==> config.mk <==
export PLATFORM = asap7
export DESIGN_NAME = gen2_timer_sched
export DESIGN_NICKNAME = d
export VERILOG_FILES = /design/src/rtl/gen2_timer_pkg.sv /design/src/rtl/gen2_timer_sched_timer_core.sv /design/src/rtl/gen2_timer_sched.sv
export SDC_FILE = /design/constraint.sdc
export NUM_CORES = 1
export LEC_CHECK = 0
export BUFFER_PORTS_ARGS = -buffer_cell BUFx2_ASAP7_75t_R
export CELL_PAD_IN_SITES_DETAIL_PLACEMENT = 0
export CELL_PAD_IN_SITES_GLOBAL_PLACEMENT = 2
export CORE_UTILIZATION = 36
export CORNER = TC
export DETAILED_ROUTE_END_ITERATION = 7
export GPL_TIMING_DRIVEN = 1
export PLACE_DENSITY = 0.94
export SYNTH_ARGS = -nofsm -noshare
export SYNTH_HDL_FRONTEND = slang
export SYNTH_HIERARCHICAL = 1
export SYNTH_MINIMUM_KEEP_SIZE = 0
export SYNTH_SLANG_ARGS = --single-unit
==> constraint.sdc <==
# times in ps, capacitances in fF
create_clock -name clk -period 890 [get_ports clk]
set_clock_uncertainty 10 [all_clocks]
set_input_delay 178 -clock clk [delete_from_list [all_inputs] [get_ports clk]]
set_output_delay 178 -clock clk [all_outputs]
set_load 0.5 [all_outputs]
==> src/rtl/gen2_timer_pkg.sv <==
// Shared types and constants for the Gen2 timer scheduler.
// State encoding, counter width and default saturation ceiling.
package gen2_timer_pkg;

    localparam int unsigned CNT_W         = 16;
    localparam int unsigned DEF_MAX_COUNT = 5000;

    typedef enum logic [2:0] {
        ST_IDLE = 3'd0,
        ST_LOAD = 3'd1,
        ST_RUN  = 3'd2,
        ST_DONE = 3'd3,
        ST_REL  = 3'd4
    } state_t;

    function automatic logic [CNT_W-1:0] clamp_limit(input logic [CNT_W-1:0] lim,
                                                     input logic [CNT_W-1:0] ceil);
        return (lim > ceil) ? ceil : lim;
    endfunction

endpackage

==> src/rtl/gen2_timer_sched_timer_core.sv <==
// Shared 16-bit timeout counter: clear/capture, qualified increment, limit compare.
// TIMER_SCHED_PRESCALE_EN adds a free-running prescaler that gates increments.
module timer_core
    import gen2_timer_pkg::*;
#(
    parameter int unsigned MAX_COUNT = DEF_MAX_COUNT
`ifdef TIMER_SCHED_PRESCALE_EN
    , parameter int unsigned PRESCALE_LOG2 = 2
`endif
) (
    input  logic             clk,
    input  logic             reset,
    input  logic             clear,
    input  logic             step_en,
    input  logic             tick_en,
    input  logic [CNT_W-1:0] lim_in,
    output logic [CNT_W-1:0] count,
    output logic             at_limit,
    output logic             saturated
);

    localparam logic [CNT_W-1:0] MAX_C = CNT_W'(MAX_COUNT);

    logic [CNT_W-1:0] lim;
    logic             tick_q;

`ifdef TIMER_SCHED_PRESCALE_EN
    logic [PRESCALE_LOG2-1:0] pre;

    always_ff @(posedge clk or negedge reset) begin
        if (!reset)     pre <= '0;
        else if (clear) pre <= '0;
        else            pre <= pre + 1'b1;
    end

    assign tick_q = tick_en && (&pre);
`else
    assign tick_q = tick_en;
`endif

    always_ff @(posedge clk or negedge reset) begin
        if (!reset) begin
            count <= '0;
            lim   <= '0;
        end else if (clear) begin
            count <= '0;
            lim   <= clamp_limit(lim_in, MAX_C);
        end else if (step_en && tick_q && (count < MAX_C)) begin
            count <= count + 1'b1;
        end
    end

    assign at_limit  = (count >= lim);
    assign saturated = (count >= MAX_C);

endmodule

==> src/rtl/gen2_timer_sched.sv <==
// Round-robin arbiter granting one shared timeout counter to NREQ requesters.
// Optional prescaler under TIMER_SCHED_PRESCALE_EN (see timer_core).
module gen2_timer_sched
    import gen2_timer_pkg::*;
#(
    parameter int unsigned NREQ      = 3,
    parameter int unsigned MAX_COUNT = DEF_MAX_COUNT
`ifdef TIMER_SCHED_PRESCALE_EN
    , parameter int unsigned PRESCALE_LOG2 = 2
`endif
) (
    input  logic                  clk,
    input  logic                  reset,
    input  logic                  tick_en,
    input  logic [NREQ-1:0]       req,
    input  logic [CNT_W*NREQ-1:0] limit_flat,
    output logic [NREQ-1:0]       grant,
    output logic [NREQ-1:0]       done,
    output logic                  busy,
    output logic [CNT_W-1:0]      count,
    output logic                  saturated
);

    localparam int unsigned IDX_W = (NREQ > 1) ? $clog2(NREQ) : 1;

    state_t           state, nxt;
    logic [IDX_W-1:0] owner, sel;
    logic [NREQ-1:0]  sel_onehot;
    logic [CNT_W-1:0] owner_lim;
    logic             owner_req, at_limit, step_en, load;

    // owner doubles as the round-robin pointer; the nearest requester after it wins
    always_comb begin
        sel = owner;
        for (int unsigned i = NREQ; i >= 1; i--) begin
            for (int unsigned j = 0; j < NREQ; j++) begin
                if (req[j] && (((32'(owner) + i) % NREQ) == j)) sel = IDX_W'(j);
            end
        end
    end

    always_comb begin
        sel_onehot = '0;
        owner_lim  = '0;
        for (int unsigned j = 0; j < NREQ; j++) begin
            sel_onehot[j] = (sel == IDX_W'(j));
            if (owner == IDX_W'(j)) owner_lim = limit_flat[j*CNT_W +: CNT_W];
        end
    end

    assign owner_req = |(req & grant);

    always_ff @(posedge clk or negedge reset) begin
        if (!reset) begin
            state <= ST_IDLE;
            owner <= '0;
            grant <= '0;
        end else begin
            state <= nxt;
            if ((state == ST_IDLE) && (|req)) begin
                owner <= sel;
                grant <= sel_onehot;
            end else if (nxt == ST_IDLE) begin
                grant <= '0;
            end
        end
    end

    always_comb begin
        nxt = state;
        unique case (state)
            ST_IDLE: if (|req) nxt = ST_LOAD;
            ST_LOAD: nxt = ST_RUN;
            ST_RUN: begin
                if (!owner_req)    nxt = ST_IDLE;
                else if (at_limit) nxt = ST_DONE;
            end
            ST_DONE: nxt = ST_REL;
            ST_REL:  if (!owner_req) nxt = ST_IDLE;
            default: nxt = ST_IDLE;
        endcase
    end

    always_comb begin
        busy    = (state != ST_IDLE);
        done    = (state == ST_DONE) ? grant : '0;
        load    = (state == ST_LOAD);
        step_en = (state == ST_RUN) && owner_req && !at_limit;
    end

    timer_core #(
        .MAX_COUNT(MAX_COUNT)
`ifdef TIMER_SCHED_PRESCALE_EN
        , .PRESCALE_LOG2(PRESCALE_LOG2)
`endif
    ) u_core (
        .clk      (clk),
        .reset    (reset),
        .clear    (load),
        .step_en  (step_en),
        .tick_en  (tick_en),
        .lim_in   (owner_lim),
        .count    (count),
        .at_limit (at_limit),
        .saturated(saturated)
    );

endmodule

==> metrics.txt, run 1 <==
Max Cap Viol=0; H-tree Lvls=2; M4 wire length=100 um; Max-Slew Margin vs Limit=22.0%; ANT cells=0; commonest non-fill, non-tap cells in the layout=BUFx2, AO21x1, DFFASRHQNx1, TIEHIx1, INVx1; grt ovf=0; Final Hold Slack=54.1 ps; Total GRT Usage=6.59%; chip width=between 10 and 15 um; Clock Root Buffer=BUFx2; largest buffer count on any clock path=2; Cells after Synth=295; CTS buffer count=5; Die Ht=between 10 and 15 um; Hold Vio Cnt, Final=0; core outline area=102 um2; yosys warns=33; fraction of layout cells with a size suffix above 1=37.0%; Power Density=4730 nW/um2; CP Class=register to register; GP Congestion=0.559; Vias=about 3000; Setup TNS=0 ps; Tmin final=494 ps; WL/cell=1.69 um; Tcrit/Tclk final=a little under three fifths; Least-Margin Pin Slew=250 ps; wire length on M3=349 um; unrepaired setup endpoints after global routing=no; flops & latches, synth=37; CTS Hold Buffers Added=0; first-pass GRT wire length=1320 um; worst-path maximum fanout=9; routed wire length=805 um; post_cts resized=0; CP Capture Type=register; Worst-path clk slew=36 ps; post-synth design cell area=37.9 um2; peak supply drop=1.45 mV; Post-CTS Setup Repair Bufs=0; initial drt markers=77; commonest non-fill, non-tap cell in the layout=BUFx2; Die Area=150 um2; FMAX=2020 MHz; drt first pass iters=3; nets=456; M2 WL=327 um; Post-DP HPWL=652 um; Area growth syn-to-layout=23.8%; type of origin of the critical path=register; min-delay worst type=register to register; count of different cell masters after synthesis=35; status=finished, final reports clean; clock insertion delay at the later pin of the skew report=between 50 and 60 ps; CP arrival=520 ps; vias in the first global route=2896; # IOs=78; CTS tree=done; clk sinks=37; # rows=37; I/O Buffers=between 70 and 80; Initial Utilization=a little under two fifths; Setup Viol. Count Final=0; DR DRC count=0; largest net degree at the start of global routing=38; Slew Limit Fails=0; vias per cell=6.24; CP Data Required Time=916 ps; register area share after synthesis=37.0%; DRT antenna net count=0; synthesized area per cell=0.128 um2; Static Leak=34.9 nW
[stage by stage]
stage                     instance area (um2)  instances  total power, W  util [%]  worst slack, ps
after floorplan                          39.4        330        0.000181         -              435
after global placement                   46.2        469        0.000196      45.3              384
after global routing                     46.9        477        0.000232      46.0              388
final                                    46.9        477        0.000222      46.0              396
after CTS                                46.9        477        0.000223      46.0              397
after detailed placement                 46.2        469        0.000197      45.3              382
[synth_stat cells]
library cell,number,area share (%)
AO32x1,1,0.31
OR2x2,4,0.92
XNOR2x2,9,3.8
NOR3x1,1,0.42
OA22x2,2,0.77
TIEHIx1,2,0.23
AOI211x1,1,0.46
OA222x2,2,0.92
OR4x1,2,0.54
INVx2,3,0.46
AND3x1,24,5.5
AO31x2,1,0.62
OAI22x1,2,0.77
OR5x1,2,0.62
AO22x1,11,3.8
DFFASRHQNx1,37,37
NAND2x1,14,3.2
BUFx3,1,0.23
OA21x2,12,3.2
AO21x1,44,10
OAI21x1,5,1.5
NAND3x1,2,0.85
OA211x2,6,1.8
AND5x1,4,1.2
NOR2x1,10,2.3
AOI21x1,4,1.2
OR4x2,1,0.31
AND4x1,5,1.3
OR3x1,11,2.5
BUFx6f,1,0.38
AO221x1,1,0.38
MAJx2,3,1.0
INVx1,36,4.2
BUFx2,10,1.9
AND2x2,21,4.8
[per-layer routing]
| metal | GRT usage (%) | share of wire [%] | vias up |
|---|---|---|---|
| M1 | - | - | 1208 |
| M2 | 14.8 | 41 | 1598 |
| M3 | 12.0 | 43 | 142 |
| M4 | 3.90 | 12 | 28 |
| M5 | 1.99 | 3.5 | 0 |
| M6 | 0 | 0 | 0 |
| M7 | 0 | 0 | - |
[final timing paths]
| check | start | to | slack [ps] | depth (start not counted) |
|---|---|---|---|---|
| worst max-delay path | u_core/count[10] | u_core/count[3] | 396 | 11 |
| worst min-delay path | u_core/count[14] | u_core/count[14] | 54 | 1 |
| worst max register to register | u_core/count[10] | u_core/count[3] | 396 | 11 |
| worst min register to register | u_core/count[14] | u_core/count[14] | 54 | 1 |
| max in group asynchronous | reset | u_core/lim[11] | 696 | 1 |
| min in group asynchronous | reset | grant[0] | 138 | 1 |
[area by class of cell]
class                      count  area [um2]
clock buffer                   7       0.612
clock inverter                 1      0.0729
fill                         595        55.0
inverter                      39        1.75
multi-input combinational    205        21.1
sequential                    37        14.0
tap                           74        2.16
tie                           37        1.62
timing repair buffer          77        5.61
[power by group]
part           internal (W)  leakage, nW  switching, W
combinational     0.0000651         28.4     0.0000561
sequential        0.0000531         5.72     0.0000206
clock             0.0000110        0.725     0.0000159
total              0.000129         34.9     0.0000927
[registers in the layout, summed over array words and instances (netlist names)]
register / flops
state: 3
u_core/count: 16
owner: 2
grant: 3
u_core/lim: 13
[critical path: stages, from the launching register on]
cell,delay (ps)
DFFASRHQNx1,86
XNOR2x2,43
AND2x2,24
OA211x2,36
OR5x1,46
AO32x1,37
INVx1,11
AND2x2,22
AND5x1,46
AND3x1,57
XNOR2x2,38
AND2x2,19
[cell families after synthesis]
family          synth area share [%]
compound gates                  26.0
xor+xnor                        3.81
fa+ha+maj                       1.04
buf+inv                         7.16
flops                           37.0
other cells                    0.231
simple gates                    24.7
(Power assumes the default switching activity.)
==> run 2, diff against run 1 <==
--- a/config.mk
+++ b/config.mk
@@ -5,14 +5,15 @@
 export SDC_FILE = /design/constraint.sdc
 export NUM_CORES = 1
 export LEC_CHECK = 0
+export ABC_AREA = 1
 export BUFFER_PORTS_ARGS = -buffer_cell BUFx2_ASAP7_75t_R
 export CELL_PAD_IN_SITES_DETAIL_PLACEMENT = 0
 export CELL_PAD_IN_SITES_GLOBAL_PLACEMENT = 2
-export CORE_UTILIZATION = 36
+export CORE_UTILIZATION = 35
 export CORNER = TC
 export DETAILED_ROUTE_END_ITERATION = 7
 export GPL_TIMING_DRIVEN = 1
-export PLACE_DENSITY = 0.94
+export PLACE_DENSITY = 0.9
 export SYNTH_ARGS = -nofsm -noshare
 export SYNTH_HDL_FRONTEND = slang
 export SYNTH_HIERARCHICAL = 1
==> constraint.sdc (replaced) <==
# times in ps, capacitances in fF
create_clock -name clk -period 490 [get_ports clk]
set_clock_uncertainty 10 [all_clocks]
set_input_delay 98 -clock clk [delete_from_list [all_inputs] [get_ports clk]]
set_output_delay 98 -clock clk [all_outputs]
set_load 0.5 [all_outputs]
==> metrics.txt, run 2 <==
Tot Pwr=0.000607 W (was 0.000222 W); biggest regs=u_core/count: 16 flops, u_core/lim: 13 flops (unchanged); count of different cell masters after synthesis=34 (was 35); CP Data Required Time=531 ps (was 916 ps); GP Congestion=0.542 (was 0.559); area of the multi-input gates=27.4 um2 (was 21.1 um2); Power Density=11000 nW/um2 (was 4730 nW/um2); DRT antenna net count=0 (unchanged); ANT cells=0 (unchanged); Vias=3403 (was 2976); Layout Utilization=42.3% (was 46.0%); Clock Root Buffer=BUFx4 (was BUFx2); unrepaired setup endpoints after global routing=no (unchanged); Area growth syn-to-layout=18.5% (was 23.8%); # IOs=78 (unchanged); yosys warns=33 (unchanged); Tmin final=420 ps (was 494 ps); Primary FF master, synth=DFFASRHQNx1 (unchanged); top cells by area, synth=DFFASRHQNx1, NOR2x1, OAI21x1, NAND2x1, AO221x1 (was DFFASRHQNx1, AO21x1, AND3x1, AND2x2, INVx1); CP arrival=461 ps (was 520 ps); routed wire length=933 um (was 805 um); commonest non-fill, non-tap cell in the layout=BUFx2 (unchanged); type of origin of the critical path=register (unchanged); clock insertion delay at the later pin of the skew report=57 ps (was 54 ps); register area share after synthesis=30.2% (was 37.0%); Die Area=183 um2 (was 150 um2); CTS tree=done (unchanged); largest buffer count on any clock path=2 (unchanged); CTS Hold Buffers Added=0 (unchanged); top cell type by total area after synthesis=DFFASRHQNx1 (unchanged); M2 WL=382 um (was 327 um); CP Capture Type=register (unchanged); largest net degree at the start of global routing=38 (unchanged); Worst-path clk slew=24 ps (was 36 ps); initial drt markers=43 (was 77); post-synth design cell area=46.4 um2 (was 37.9 um2); drt first pass iters=4 (was 3); slowest stage cell on the critical path=DFFASRHQNx1 (unchanged); CTS buffer count=5 (unchanged); placed cells=550 (was 469); wire length on M3=432 um (was 349 um); M4 wire length=100 um (unchanged); CP Cell Sequence=INVx1 > OA21x2 > AOI22x1 > OAI21x1 > AOI21x1 > OAI21x1 > NOR2x1 > AND2x2 > INVx1 > OAI21x1 > INVx4 > NAND2x1 > OAI21x1 (was XNOR2x2 > AND2x2 > OA211x2 > OR5x1 > AO32x1 > INVx1 > AND2x2 > AND5x1 > AND3x1 > XNOR2x2 > AND2x2); chip width=13.5 um (was 12.3 um); Static Leak=40.9 nW (was 34.9 nW); flops & latches, synth=37 (unchanged); Initial Utilization=35.7% (was 37.2%); min-delay worst type=register to register (unchanged); WL/cell=1.67 um (was 1.69 um); hold_sp=u_core/lim[9] (was u_core/count[14]); Total GRT Usage=6.51% (was 6.59%); CP peak stage delay=84 ps (was 86 ps); Post-DP HPWL=755 um (was 652 um); FMAX=2380 MHz (was 2020 MHz); Synth top area share=30.2% (was 37.0%); Least-Margin Pin Slew=165 ps (was 250 ps); post_cts resized=0 (unchanged); Critical R2R Launch=u_core/count[3] (was u_core/count[10]); synthesized area per cell=0.125 um2 (was 0.128 um2); r2r setup slk=70 ps (was 396 ps); Critical path origin=u_core/count[3] (was u_core/count[10]); status=finished, final reports clean (unchanged); DR DRC count=0 (unchanged); I/O Buffers=77 (unchanged); cell with the most instances after synthesis=NOR2x1 (was AO21x1); max FFs per register=16 (unchanged); vias per cell=6.10 (was 6.24); commonest non-fill, non-tap cells in the layout=BUFx2, NOR2x1, INVx1 (was BUFx2, AO21x1, DFFASRHQNx1, TIEHIx1, INVx1); Post-CTS Setup Repair Bufs=0 (unchanged); Max Cap Viol=0 (unchanged); Setup Viol. Count Final=0 (unchanged); core outline area=130 um2 (was 102 um2); fraction of layout cells with a size suffix above 1=29.3% (was 37.0%); Reg area=14.0 um2 (unchanged); final std cells w/o fill=558 (was 477); Setup TNS=0 ps (unchanged); # rows=42 (was 37); asr flop ratio synth=100% (unchanged); Hold Vio Cnt, Final=0 (unchanged); clk sinks=37 (unchanged); vias in the first global route=3324 (was 2896); worst-path maximum fanout=12 (was 9); Top cell by count, worst path=OAI21x1 (was AND2x2); Die Ht=13.5 um (was 12.3 um); peak supply drop=2.70 mV (was 1.45 mV); Cells after Synth=370 (was 295); Slew Limit Fails=0 (unchanged); Top reg by flops=u_core/count (unchanged); first-pass GRT wire length=1550 um (was 1320 um); nets=527 (was 456); Tcrit/Tclk final=85.6% (was 55.5%); Post-synth top cells=NOR2x1, INVx1, DFFASRHQNx1, NAND2x1, OAI21x1 (was AO21x1, DFFASRHQNx1, INVx1, AND3x1, AND2x2); # fillers=704 (was 595); Max-Slew Margin vs Limit=48.3% (was 22.0%); grt ovf=0 (unchanged); H-tree Lvls=2 (unchanged); CP Class=register to register (unchanged)
run 2: cell types whose count changed in the layout (fill, tap and decap cells not counted), moves of 8 or more:
cell     before  now
AOI21x1       4   14
AO22x1       11    0
NAND2x1      14   32
NAND3x1       2   10
AND2x2       21   12
AO221x1       1   16
OAI21x1       5   28
AO21x1       44   21
NOR2x1       10   55
run 2: final cells by class:
| cell class | instances | area share (%) |
|---|---|---|
| Clock buffer | 5 | 0.928 |
| Tap cell | 84 | 4.46 |
| Inverter | 54 | 4.93 |
| Sequential cell | 37 | 25.5 |
| Timing Repair Buffer | 81 | 10.8 |
| Multi-Input combinational cell | 257 | 49.9 |
| Clock inverter | 3 | 0.477 |
| Tie cell | 37 | 2.94 |
run 2: through the flow:
stage / hold slack [ps] / cell area [um2] / setup slack [ps]
after CTS: 54.3 / 55.0 / 71.5
after global routing: 56.3 / 55.0 / 50.9
after global placement: 54.7 / 54.2 / 79.0
final: 53.6 / 55.0 / 70.3
after floorplan: 51.8 / 47.9 / 102
after detailed placement: 54.9 / 54.2 / 72.9
run 2: critical path: cells and delay by family, from the launching register on:
| family | cells | cell delay (ps) |
|---|---|---|
| buf+inv | 3 | 99 |
| flops | 1 | 84 |
| simple gates | 3 | 63 |
| compound gates | 7 | 152 |
run 2: path summary, 6_finish.rpt:
path / to / depth (start not counted)
worst max-delay path: u_core/count[12] / 13
worst min-delay path: u_core/lim[9] / 1
worst max register to register: u_core/count[12] / 13
worst min register to register: u_core/lim[9] / 1
max in group asynchronous: u_core/lim[10] / 1
min in group asynchronous: u_core/count[14] / 1
run 2: routing by layer:
metal	track usage, %	vias up	share of wire, %
M4	3.31	23	11
M1	-	1389	-
M5	1.50	0	1.9
M6	0	0	0
M2	14.8	1836	41
M7	0	-	0
M3	12.3	155	46
run 2: cells by family after synthesis:
family,synth area share (%)
other,0.189
AOI/OAI and AO/OA,23.3
buffers and inverters,10.4
xor gates and xnor gates,2.42
DFF,30.2
adders and majority gates,1.13
and+or+nand+nor,32.3
run 2: power breakdown:
part	leakage, nW	internal (W)	switching (W)
Sequential	5.73	0.000117	0.0000508
Clock	0.904	0.0000216	0.0000334
Combinational	34.2	0.000156	0.000228
